File: src/rtl/rr_arbiter4.sv
// Four-requester arbiter with a per-owner hold limit and a mandatory idle cycle between owners.
// Define ARB_ROUND_ROBIN_EN for round-robin selection; the default build uses fixed priority (req[3] highest).
module rr_arbiter4 #(
    parameter int unsigned MAX_HOLD = 8
) (
    input  logic       clk,
    input  logic       rst,
    input  logic [3:0] req,
    output logic [3:0] gnt,
    output logic [1:0] gnt_id,
    output logic       gnt_valid,
    output logic       forced
);

    typedef enum logic {
        S_IDLE,
        S_GRANT
    } state_t;

    state_t     r_state;
    state_t     w_state_nxt;
    logic [3:0] r_gnt;
    logic [3:0] w_gnt_nxt;
    logic [1:0] r_gnt_id;
    logic [1:0] w_gnt_id_nxt;
    logic       r_valid;
    logic       w_valid_nxt;
    logic       r_forced;
    logic       w_forced_nxt;
    logic [7:0] r_hold;
    logic [7:0] w_hold_nxt;
    logic [1:0] w_winner;
    logic       w_any;

    assign w_any = |req;

`ifdef ARB_ROUND_ROBIN_EN
    logic [1:0] r_last;
    logic [1:0] w_cand;
    logic       w_found;

    // Search ascends from the slot after the last owner and wraps.
    always_comb begin
        w_winner = r_last;
        w_found  = 1'b0;
        w_cand   = '0;
        for (int unsigned k = 1; k <= 4; k++) begin
            w_cand = 2'(r_last + 2'(k));
            if (!w_found && req[w_cand]) begin
                w_winner = w_cand;
                w_found  = 1'b1;
            end
        end
    end

    always_ff @(posedge clk or posedge rst) begin
        if (rst) begin
            r_last <= 2'd3;
        end else if (r_state == S_IDLE && w_any) begin
            r_last <= w_winner;
        end
    end
`else
    always_comb begin
        if (req[3])      w_winner = 2'd3;
        else if (req[2]) w_winner = 2'd2;
        else if (req[1]) w_winner = 2'd1;
        else             w_winner = 2'd0;
    end
`endif

    always_comb begin
        w_state_nxt  = r_state;
        w_gnt_nxt    = r_gnt;
        w_gnt_id_nxt = r_gnt_id;
        w_valid_nxt  = r_valid;
        w_forced_nxt = 1'b0;
        w_hold_nxt   = r_hold;
        if (r_state == S_IDLE) begin
            if (w_any) begin
                w_state_nxt  = S_GRANT;
                w_gnt_nxt    = 4'b0001 << w_winner;
                w_gnt_id_nxt = w_winner;
                w_valid_nxt  = 1'b1;
                w_hold_nxt   = '0;
            end
        end else begin
            // Both release paths land in IDLE so owners never switch directly.
            if (!req[r_gnt_id]) begin
                w_state_nxt = S_IDLE;
                w_gnt_nxt   = '0;
                w_valid_nxt = 1'b0;
                w_hold_nxt  = '0;
            end else if (r_hold == 8'(MAX_HOLD - 1)) begin
                w_state_nxt  = S_IDLE;
                w_gnt_nxt    = '0;
                w_valid_nxt  = 1'b0;
                w_hold_nxt   = '0;
                w_forced_nxt = 1'b1;
            end else begin
                w_hold_nxt = r_hold + 8'd1;
            end
        end
    end

    always_ff @(posedge clk or posedge rst) begin
        if (rst) begin
            r_state  <= S_IDLE;
            r_gnt    <= '0;
            r_gnt_id <= '0;
            r_valid  <= 1'b0;
            r_forced <= 1'b0;
            r_hold   <= '0;
        end else begin
            r_state  <= w_state_nxt;
            r_gnt    <= w_gnt_nxt;
            r_gnt_id <= w_gnt_id_nxt;
            r_valid  <= w_valid_nxt;
            r_forced <= w_forced_nxt;
            r_hold   <= w_hold_nxt;
        end
    end

    assign gnt       = r_gnt;
    assign gnt_id    = r_gnt_id;
    assign gnt_valid = r_valid;
    assign forced    = r_forced;

endmodule

File: config.mk
export PLATFORM = asap7
export DESIGN_NAME = rr_arbiter4
export DESIGN_NICKNAME = d
export VERILOG_FILES = /design/src/rtl/rr_arbiter4.sv
export SDC_FILE = /design/constraint.sdc
export NUM_CORES = 1
export LEC_CHECK = 0
export BUFFER_PORTS_ARGS = -buffer_cell BUFx2_ASAP7_75t_R
export CORE_AREA = 1 1 7.8 8
export CORNER = BC
export CTS_CLUSTER_SIZE = 12
export DETAILED_ROUTE_END_ITERATION = 12
export DIE_AREA = 0 0 8.8 9
export HOLD_SLACK_MARGIN = 8.0
export PLACE_DENSITY = 0.55
export SYNTH_ARGS = -nofsm -noshare
export SYNTH_HDL_FRONTEND = slang
export SYNTH_SLANG_ARGS = --single-unit
File: constraint.sdc
# times in ps, capacitances in fF
create_clock -name clk -period 530 [get_ports clk]
set_input_delay 0 -clock clk [delete_from_list [all_inputs] [get_ports clk]]
set_output_delay 0 -clock clk [all_outputs]
set_load 2 [all_outputs]
==> metrics.md, run 1 <==
| Metric | Value |
|---|---|
| Power after layout | `0.184 mW` |
| Synth top area share | `0.487` |
| Leakage | `about 7.6 nW` |
| Commonest cells post-synth | `DFFASRHQNx1 (17), INVx1 (15), AO21x1 (9), AND2x2 (7)` |
| CTS Buf Count | `3` |
| Max-slew headroom | `0.678` |
| Post-synthesis instance area | `13.2 um^2` |
| WS Path Type | `flop to flop` |
| Gr usage total | `0.0371` |
| ANT nets after route | `0` |
| Synth unique cells | `27` |
| Worst clock skew | `roughly 2.5 ps` |
| Startpoint Class | `flop` |
| Clock power share | `0.194` |
| Placer Congestion | `between 0.4 and 0.5` |
| Die Area | `between 70 and 80 um^2` |
| Register Area | `about 6.4 um^2` |
| Chip Width | `approximately 9 um` |
| Final min period | `a little under 200 ps` |
| Hold Fails Final Rpt | `0` |
| R2r setup slk | `~330 ps` |
| Area grow syn2layout | `32.6%` |
| Peak Freq | `between 5000 and 6000 MHz` |
| Main combinational cell family by area after synthesis | `compound AO/OA/AOI/OAI gates` |
| DP HPWL | `around 170 um` |
| IO Port Bufs | `13` |
| Simple-gate share of the synthesized area | `0.195` |
| Net Sw Frac | `0.387` |
| Worst path required time | `roughly 550 ps` |
| Net Switching | `slightly above 0.07 mW` |
| Die height | `9 um` |
| Htree depth | `1` |
| Status | `completed` |
| Router iterations before antenna repair | `2` |
| Row count | `25` |
| Setup violators final | `0` |
| Worst setup EP type | `flop` |
| DR WL/cell | `between 1 and 1.5 um` |
| Reg power frac | `0.365` |
| Max cap viols | `0` |
| Top cells by area, synth | `DFFASRHQNx1 (49%), AO21x1 (6.0%), INVx1 (5.0%)` |
| CP Max Fanout | `11` |
| Sum of negative setup slack | `0 ps` |
| Core footprint | `between 40 and 50 um^2` |
| Area share of xor/xnor cells in the synthesized design | `0.0243` |
| Comb power frac | `0.440` |
| CTS Root Cell | `BUFx2` |
| Seq cells post-synth | `17` |
| Worst path slowest cell | `DFFASRHQNx1` |
| Compound-Gate Fraction of Synth Area | `0.216` |
| Slew @ Worst Pin | `103 ps` |
| CTS tree | `done` |
| Final worst slack | `~330 ps` |
| FFs w/ async S/R, synth | `1.00` |
| Pre-CTS setup slack | `around 340 ps` |
| Largest net degree at the start of global routing | `18` |
| Grt ovf | `0` |
| Drt drc | `0` |
| Post-CTS Setup Bufs | `0` |
| CTS Buffer Depth | `2` |
| CP peak stage delay | `between 70 and 80 ps` |
| Max Slew Vio Count | `0` |
| Adder-cell share of the synthesized area | `0` |
| Critical path cell sequence | `AND3x2 -> OR5x1 -> XOR2x2 -> AND2x4` |
| Via Count | `929` |
| Worst skew pair latency | `33 ps` |
| Final worst-path cycle share | `0.368` |
| VDD IR max | `roughly 1.6 mV` |
| Initial Util | `0.290` |
| P_int | `about 0.11 mW` |
| Vias in the first global route | `a little over 900` |
| Diodes inserted | `0` |
| CTS sink cnt | `17` |
| First-pass GRT wire length | `~390 um` |
| Synthesized netlist cell count | `90` |
| RSZ-0062 raised after global routing | `false` |
| Largest area contributor in the synthesized netlist | `DFFASRHQNx1` |
| Count leader, synth | `DFFASRHQNx1` |
| Hold Crit Class | `primary input to asynchronous set/reset pin` |
| Io pins | `14` |
| Power per cell area | `approximately 10000 nW/um^2` |
| Layout net count | `around 140` |
| Total wire length | `around 230 um` |
| Avg Synthesized Cell Area | `between 0.1 and 0.15 um^2` |
| Syn. warnings | `1` |
| Worst-path clk slew | `between 20 and 25 ps` |
| Share of post-route cells with drive strength above 1 | `0.370` |
| Starting DRT DRC Count | `20` |
| Main synth FF type | `DFFASRHQNx1` |
| Via density | `~5` |
| Multi-input logic area | `5.76 um^2` |
| Fill cells | `230` |
| Critical Path AT | `between 200 and 250 ps` |
| Post-synthesis sequential area ratio | `0.487` |
## registers in the layout, indices dropped and copies added, names as in the netlist
| register | cells |
|---|---|
| r_hold | 8 |
| gnt | 4 |
| gnt_id | 2 |
| forced | 1 |
| gnt_valid | 1 |
| r_state | 1 |
## per-stage QoR
stage          hold slack [ps]  instances  utilization  cell area, um^2
2_1_floorplan             2.86        106            -             13.9
3_3_place_gp              24.1        167        0.353             16.1
3_5_place_dp              24.1        167        0.353             16.1
4_1_cts                   11.7        185        0.385             17.5
5_1_grt                   12.1        185        0.385             17.5
6_report                  10.5        185        0.385             17.5
## path summary, 6_finish.rpt
kind | startpoint | end | cells past startpoint
min in group clk | req[1] | gnt[0] | 5
hold / removal | rst | gnt[3] | 4
max in group asynchronous | rst | gnt[1] | 4
hold reg to reg | gnt[0] | gnt[0] | 1
setup / recovery | r_state | r_hold[7] | 4
setup reg to reg | r_state | r_hold[7] | 4
## area by class of cell
| cell class | count | area share |
|---|---|---|
| clock buffer | 4 | 0.0258 |
| inverter | 16 | 0.0407 |
| multi-input combinational | 54 | 0.328 |
| sequential | 17 | 0.367 |
| tap | 50 | 0.0831 |
| tie | 17 | 0.0424 |
| timing repair buffer | 27 | 0.112 |
## timing repair
action | 4_1_cts | 5_1_grt
resized for setup | 0 | 0
hold buffers | 14 | 0
endpoints found under the hold margin | 25 | 0
## cell families (layout without fill, tap and decap cells)
group / Yosys count / count (layout)
AO/OA/AOI/OAI: 26 / 26
flip-flops: 17 / 17
other: 1 / 17
XOR/XNOR: 2 / 2
AND/OR/NAND/NOR: 26 / 26
buffers and inverters: 18 / 47
## power by group through the flow
stage	logic [mW]	registers (mW)	clock network (mW)
after floorplan	0.0660	0.0627	0
after global placement	0.0753	0.0681	0
after detailed placement	0.0757	0.0684	0
after CTS	0.0816	0.0672	0.0363
after global routing	0.0850	0.0679	0.0377
final	0.0809	0.0671	0.0357
## per-layer routing
layer | vias up | routed length [um] | global-route usage
M1 | 378 | - | -
M2 | 511 | 92 | 0.0765
M3 | 31 | 110 | 0.0772
M4 | 9 | 15 | 0.0141
M5 | 0 | 7 | 0.0129
M6 | 0 | 0 | 0
M7 | - | 0 | 0
## critical path, delay by kind of cell (launching register included)
kind,cells,cell delay (ps)
DFF,1,70
xor gates and xnor gates,1,27
and+or+nand+nor,3,83
## layout by cell type (no fill, tap or decap), types with 2 or more instances in the layout
| master | netlist | routed |
|---|---|---|
| BUFx2 | 0 | 30 |
| DFFASRHQNx1 | 17 | 17 |
| TIEHIx1 | 1 | 17 |
| INVx1 | 15 | 15 |
| AO21x1 | 9 | 9 |
| AND2x2 | 7 | 7 |
| NOR2x1 | 4 | 4 |
| OAI21x1 | 4 | 4 |
| AO22x1 | 4 | 4 |
| OR4x1 | 3 | 3 |
| AND4x1 | 2 | 2 |
| NOR2x2 | 2 | 2 |
| AO32x1 | 2 | 2 |
| XOR2x2 | 2 | 2 |
| NAND2x1 | 2 | 2 |
| OA21x2 | 2 | 2 |
| OA211x2 | 2 | 2 |
| AND3x1 | 2 | 2 |
Note: power is estimated with default switching activity, not from simulation.
==> run 2, diff against run 1 <==
--- a/config.mk
+++ b/config.mk
@@ -5,12 +5,13 @@
 export SDC_FILE = /design/constraint.sdc
 export NUM_CORES = 1
 export LEC_CHECK = 0
+export ABC_AREA = 1
 export BUFFER_PORTS_ARGS = -buffer_cell BUFx2_ASAP7_75t_R
-export CORE_AREA = 1 1 7.8 8
+export CORE_AREA = 1 1 8.4 8.6
 export CORNER = BC
 export CTS_CLUSTER_SIZE = 12
 export DETAILED_ROUTE_END_ITERATION = 12
-export DIE_AREA = 0 0 8.8 9
+export DIE_AREA = 0 0 9.4 9.6
 export HOLD_SLACK_MARGIN = 8.0
 export PLACE_DENSITY = 0.55
 export SYNTH_ARGS = -nofsm -noshare
==> constraint.sdc (replaced) <==
# times in ps, capacitances in fF
create_clock -name clk -period 195 [get_ports clk]
set_input_delay 0 -clock clk [delete_from_list [all_inputs] [get_ports clk]]
set_output_delay 0 -clock clk [all_outputs]
set_load 2 [all_outputs]
==> run 2 against run 1 <==
  * Highest routed layer unchanged
  * Via count rose by 13%
  * Hold slack got worse by 1.1 ps
  * Wire length is 21% higher
  * Synthesized cell count rose by 29%
==> metrics.md, run 2 <==
| Metric | Value |
|---|---|
| First-pass GRT wire length | `473 um (+22%)` |
| Worst-path clk slew | `21 ps (about the same)` |
| CTS sink cnt | `17 (unchanged)` |
| Status | `completed` |
| Gr usage total | `0.0413 (+0.00416)` |
| M3 Wirelength | `140 um (+27%)` |
| Post-CTS Setup Bufs | `0 (unchanged)` |
| Area grow syn2layout | `26.6%` |
| Worst clock skew | `2.35 ps (-0.165 ps)` |
| Pre-CTS setup slack | `17.2 ps (-322 ps)` |
| CTS Root Cell | `BUFx2` |
| CP Max Fanout | `5 (-6)` |
| Fill cells | `266 (+16%)` |
| Placer Congestion | `0.494 (+0.86%)` |
| Io pins | `14 (unchanged)` |
| Max-slew headroom | `0.670 (-0.00854)` |
| M2 Wirelength | `105 um (+14%)` |
| CTS tree | `done` |
| Syn. warnings | `1 (unchanged)` |
| Max Slew Vio Count | `0 (unchanged)` |
| Cts repair resizes | `0 (unchanged)` |
| Count leader, synth | `INVx1` |
| Starting DRT DRC Count | `3 (-85%)` |
| CTS Buf Count | `3 (unchanged)` |
| Initial Util | `0.295 (+0.00443)` |
| Top cells by area, synth | `DFFASRHQNx1 (41%), OAI21x1 (9.6%), NOR2x1 (7.2%)` |
| Post-synthesis sequential area ratio | `0.409 (-0.0788)` |
| Layout net count | `166 (+17%)` |
| Leading cell type in the layout, fill and taps excluded | `BUFx2` |
| Commonest cells post-synth | `INVx1 (18), DFFASRHQNx1 (17), NOR2x1 (13), OAI21x1 (13), NAND2x1 (11)` |
| Critical Path AT | `202 ps (-14 ps)` |
| Worst path required time | `216 ps (-334 ps)` |
| Hold Fails Final Rpt | `0 (unchanged)` |
| Worst skew pair latency | `33 ps (about the same)` |
| WS Path Type | `flop to flop` |
| Via density | `4.91 (-2.2%)` |
| Router iterations before antenna repair | `2 (unchanged)` |
| Die height | `9.60 um (+6.7%)` |
| Power per cell area | `28700 nW/um^2 (+170%)` |
| Row count | `27 (+8.0%)` |
| Htree depth | `1 (unchanged)` |
| ANT nets after route | `0 (unchanged)` |
| Largest area contributor in the synthesized netlist | `DFFASRHQNx1` |
| Via Count | `1046 (+13%)` |
| Leakage | `9.31 nW (+23%)` |
| Seq cells post-synth | `17 (unchanged)` |
| Fin cells | `213 (+15%)` |
| Avg Synthesized Cell Area | `0.136 um^2 (-7.4%)` |
| Hold Crit Class | `primary input to flop` |
| Max FFs per register | `8 (unchanged)` |
| FFs w/ async S/R, synth | `1.00 (unchanged)` |
| Synth top area share | `0.409 (-0.0788)` |
| Synthesized netlist cell count | `116 (+29%)` |
| Setup violators final | `0 (unchanged)` |
| Core footprint | `53.5 um^2 (+18%)` |
| Total wire length | `272 um (+21%)` |
| Max cap viols | `0 (unchanged)` |
| Startpoint Class | `flop` |
| Placed insts | `200 (+20%)` |
| CTS Buffer Depth | `2 (unchanged)` |
| Share of post-route cells with drive strength above 1 | `0.346 (-0.0245)` |
| Vias in the first global route | `1085 (+16%)` |
| Chip Width | `9.40 um (+6.8%)` |
| IO Port Bufs | `13 (unchanged)` |
| Sum of negative setup slack | `0 ps (unchanged)` |
| Most frequent cells in the layout | `BUFx2 (26), INVx1 (18), DFFASRHQNx1 (17), TIEHIx1 (17)` |
| Slew @ Worst Pin | `106 ps (+2.73 ps)` |
| Main synth FF type | `DFFASRHQNx1` |
| Drt drc | `0 (unchanged)` |
| Final min period | `180 ps (-15.2 ps)` |
| DR WL/cell | `1.28 um (+5.0%)` |
| Diodes inserted | `0 (unchanged)` |
| Final worst slack | `14.9 ps (-320 ps)` |
| DP HPWL | `217 um (+26%)` |
| Synth unique cells | `23 (-15%)` |
| Grt ovf | `0 (unchanged)` |
| Most flops, register | `r_hold` |
| Die Area | `90.2 um^2 (+14%)` |
| WL M4 | `20 um (+33%)` |
| Peak Freq | `5550 MHz (+8.4%)` |
| VDD IR max | `4.87 mV (+200%)` |
| Post-synthesis instance area | `15.8 um^2 (+19%)` |
| Final worst-path cycle share | `0.923 (+0.555)` |
| Worst setup EP type | `flop` |
| RSZ-0062 raised after global routing | `false` |
| Largest net degree at the start of global routing | `18 (unchanged)` |
run 2: cell types whose count changed after synthesis, moves of 4 or more:
cell     before  now
AO21x1        9    2
AOI21x1       1    7
NAND2x1       2   11
NOR2x1        4   13
OAI21x1       4   13
OR2x2         0    4
run 2: cells by family after synthesis:
kind of cell	after synthesis	share of synthesized area
other	1	0.00277
DFF	17	0.409
and+or+nand+nor	43	0.262
xor gates and xnor gates	6	0.0610
AOI/OAI and AO/OA	25	0.183
buffers and inverters	24	0.0832
run 2: cell type report:
cell class | instances | area (um^2) | area share
multi-input combinational | 74 | 7.98 | 0.399
sequential | 17 | 6.44 | 0.323
timing repair buffer | 24 | 1.78 | 0.0891
tap | 54 | 1.57 | 0.0788
inverter | 23 | 1.17 | 0.0584
tie | 17 | 0.744 | 0.0372
clock buffer | 4 | 0.292 | 0.0146
run 2: report_power, final:
group	internal [mW]	leakage (nW)	total (mW)	switching, mW
clock network	0.0274	0.174	0.0684	0.0410
registers	0.155	1.82	0.208	0.0526
logic	0.114	7.31	0.296	0.182
total	0.297	9.31	0.572	0.276
run 2: timing repair:
action | CTS | global route
hold endpoints to repair | 27 | 0
hold buffers | 9 | 0
endpoints found under the setup margin | 0 | 0
run 2: worst max-delay path, cell delays in order, from the launching register on:
cell and delay (ps):
DFFASRHQNx1 70, INVx8 13, NOR2x2 10, INVx2 6
NAND2x1 7, AOI21x1 21, AOI21x1 25, OAI21x1 13
run 2: stage by stage:
step | cell area (um^2) | hold WS (ps) | total power [mW] | utilization
floorplan | 16.5 | 3.71 | 0.453 | -
global placement | 19.0 | 25.7 | 0.504 | 0.355
detailed placement | 19.0 | 27.0 | 0.505 | 0.355
CTS | 20.0 | 8.08 | 0.578 | 0.373
global route | 20.0 | 9.49 | 0.597 | 0.373
finish | 20.0 | 9.37 | 0.572 | 0.373
run 2: final timing paths:
| check | startpoint | to | slack, ps | cells after the start |
|---|---|---|---|---|
| setup / recovery | gnt_id[0] | gnt[3] | 15 | 7 |
| setup reg to reg | gnt_id[0] | gnt[3] | 15 | 7 |
| min in group asynchronous | rst | gnt[3] | 13 | 4 |
| hold reg to reg | gnt_valid | gnt_valid | 39 | 1 |
| hold / removal | req[2] | gnt[2] | 9 | 5 |
| max in group asynchronous | rst | r_hold[5] | 164 | 4 |
run 2: per-layer routing:
| layer | global-route usage | up-vias | part of all wire |
|---|---|---|---|
| M6 | 0 | 0 | 0 |
| M4 | 0.0196 | 5 | 0.074 |
| M5 | 0.0102 | 0 | 0.018 |
| M7 | 0 | - | 0 |
| M2 | 0.0848 | 577 | 0.39 |
| M3 | 0.0857 | 41 | 0.51 |
| M1 | - | 423 | - |
==> run 3, diff against run 2 <==
==> constraint.sdc (replaced) <==
# times in ps, capacitances in fF
create_clock -name clk -period 220 [get_ports clk]
set_input_delay 0 -clock clk [delete_from_list [all_inputs] [get_ports clk]]
set_output_delay 0 -clock clk [all_outputs]
set_load 2 [all_outputs]
==> run 3 against run 2 <==
  * Flip-flop and latch count unchanged
  * Combinational power down 12%
  * Clock power down 9.4%
  * Sequential power is 11% lower
  * Global-route usage increased by 0.32 points
  * Critical path type unchanged
  * Largest cell class unchanged
  * Largest power group unchanged
  * Highest routed layer unchanged
==> metrics.md, run 3 (synthesis results as in run 2) <==
| Metric | Value |
|---|---|
| M2 Wirelength | `120 um (+14%)` |
| Vias in the first global route | `1057 (-2.6%)` |
| Grt ovf | `0 (unchanged)` |
| Sum of negative setup slack | `0 ps (unchanged)` |
| Most frequent cells in the layout | `BUFx2 (27), INVx1 (18), DFFASRHQNx1 (17), TIEHIx1 (17)` |
| Startpoint Class | `flop` |
| Largest net degree at the start of global routing | `18 (unchanged)` |
| Drt drc | `0 (unchanged)` |
| CTS Root Cell | `BUFx2` |
| Via density | `4.92 (+0.28%)` |
| Fill cells | `277 (+4.1%)` |
| CTS sink cnt | `17 (unchanged)` |
| Core footprint | `53.5 um^2 (unchanged)` |
| Via Count | `1044 (-0.19%)` |
| Die height | `9.60 um (unchanged)` |
| Worst setup EP type | `flop` |
| Peak Freq | `5090 MHz (-8.4%)` |
| Worst clock skew | `2.36 ps (+0.00922 ps)` |
| Area grow syn2layout | `26.0%` |
| CP peak stage delay | `72 ps (+2 ps)` |
| Row count | `27 (unchanged)` |
| ANT nets after route | `0 (unchanged)` |
| Clock power share | `0.122 (+0.002)` |
| Max Slew Vio Count | `0 (unchanged)` |
| Worst skew pair latency | `33 ps (about the same)` |
| Leading cell type in the layout, fill and taps excluded | `BUFx2` |
| VDD IR max | `3.27 mV (-33%)` |
| Power per cell area | `25600 nW/um^2 (-11%)` |
| Hold Fails Final Rpt | `0 (unchanged)` |
| IO Port Bufs | `13 (unchanged)` |
| Status | `completed` |
| Setup violators final | `0 (unchanged)` |
| WS Path Type | `flop to flop` |
| Total wire length | `290 um (+6.6%)` |
| Chip Width | `9.40 um (unchanged)` |
| Die Area | `90.2 um^2 (unchanged)` |
| CTS Hold Bufs | `10 (+1)` |
| M3 Wirelength | `146 um (+4.3%)` |
| Most flops, register | `r_hold` |
| Initial Util | `0.295 (unchanged)` |
| Top sig layer | `M5` |
| Diodes inserted | `0 (unchanged)` |
| Worst-path clk slew | `22 ps (about the same)` |
| Post-CTS Setup Bufs | `0 (unchanged)` |
| Comb power frac | `0.513 (-0.004)` |
| Reg power frac | `0.365 (+0.002)` |
| WL M4 | `15 um (-25%)` |
| Layout net count | `165 (-0.60%)` |
| Router iterations before antenna repair | `2 (unchanged)` |
| Io pins | `14 (unchanged)` |
| Max FFs per register | `8 (unchanged)` |
| Max-slew headroom | `0.656 (-0.0139)` |
| Max cap viols | `0 (unchanged)` |
| Final min period | `197 ps (+16.6 ps)` |
| Critical Path AT | `219 ps (+18 ps)` |
| Worst path slowest cell | `DFFASRHQNx1` |
| RSZ-0062 raised after global routing | `false` |
| Net Switching | `0.248 mW (-10%)` |
| CP Max Fanout | `5 (unchanged)` |
| Gr usage total | `0.0445 (+0.00318)` |
| DR WL/cell | `1.37 um (+7.1%)` |
| Leakage | `9.14 nW (-1.8%)` |
| CTS Buf Count | `3 (unchanged)` |
| CTS Buffer Depth | `2 (unchanged)` |
| Hold Crit Class | `primary input to flop` |
| Htree depth | `1 (unchanged)` |
| DP HPWL | `222 um (+2.0%)` |
| CP dominant cell by count | `AOI21x1` |
| CTS tree | `done` |
| Net Sw Frac | `0.488 (+0.00702)` |
| Starting DRT DRC Count | `14 (+11)` |
| Share of post-route cells with drive strength above 1 | `0.342 (-0.00414)` |
| P_int | `0.260 mW (-12%)` |
| Power after layout | `0.508 mW (-11%)` |
| Placer Congestion | `0.483 (-2.3%)` |
| Critical path cell sequence | `INVx8 -> NOR2x2 -> INVx2 -> NAND2x1 -> AOI21x1 -> AOI21x1 -> OAI21x1 -> BUFx2` |
| Worst path required time | `243 ps (+26 ps)` |
| Slew @ Worst Pin | `110 ps (+4.43 ps)` |
| Final worst-path cycle share | `0.894 (-0.0297)` |
| First-pass GRT wire length | `486 um (+2.7%)` |
| Cts repair resizes | `0 (unchanged)` |
[run 3: cell types whose count changed in the layout (fill, tap and decap cells not counted)]
cell / before / now
BUFx2: 26 / 27
BUFx3: 2 / 0
[run 3: final cells by class]
class                      instances  area [um^2]  share of cell area
clock buffer                       4        0.292              0.0147
inverter                          23         1.17              0.0587
tie                               17        0.744              0.0374
multi-input combinational         74         7.98               0.401
timing repair buffer              23         1.68              0.0844
tap                               54         1.57              0.0792
sequential                        17         6.44               0.324
[run 3: critical path: cells and delay by family, from the launching register on]
family          cells  cell delay [ps]
flops               1               72
compound gates      3               60
buf+inv             3               35
simple gates        2               17
[run 3: layer usage]
metal | global-route usage | vias to the layer above
M7 | 0 | -
M6 | 0 | 0
M5 | 0.0131 | 0
M4 | 0.0201 | 8
M3 | 0.0918 | 27
M2 | 0.0911 | 588
M1 | - | 421
[run 3: worst paths after layout]
kind	start	end	slack (ps)	cells after the start
setup reg to reg	gnt_id[0]	gnt[1]	23	8
hold reg to reg	gnt[2]	gnt[2]	39	1
setup / recovery	gnt_id[0]	gnt[1]	23	8
min in group asynchronous	rst	gnt_valid	14	4
max in group asynchronous	rst	r_hold[0]	188	4
hold / removal	req[2]	gnt_id[1]	10	5
[run 3: stage by stage]
stage	instance area, um^2	hold slack, ps	std cells	worst slack [ps]	util
2_1_floorplan	16.5	3.71	132	60.0	-
3_3_place_gp	18.9	25.5	198	42.9	0.352
3_5_place_dp	18.9	26.5	198	38.8	0.352
4_1_cts	19.9	8.27	212	25.2	0.371
5_1_grt	19.9	8.03	212	17.7	0.371
6_report	19.9	9.59	212	23.4	0.371
[run 3: power by group through the flow]
stage               logic [mW]  clock network [mW]  registers [mW]
finish                   0.260              0.0620           0.185
global route             0.274              0.0671           0.188
CTS                      0.263              0.0635           0.186
detailed placement       0.257                   0           0.188
global placement         0.255                   0           0.188
floorplan                0.228                   0           0.173
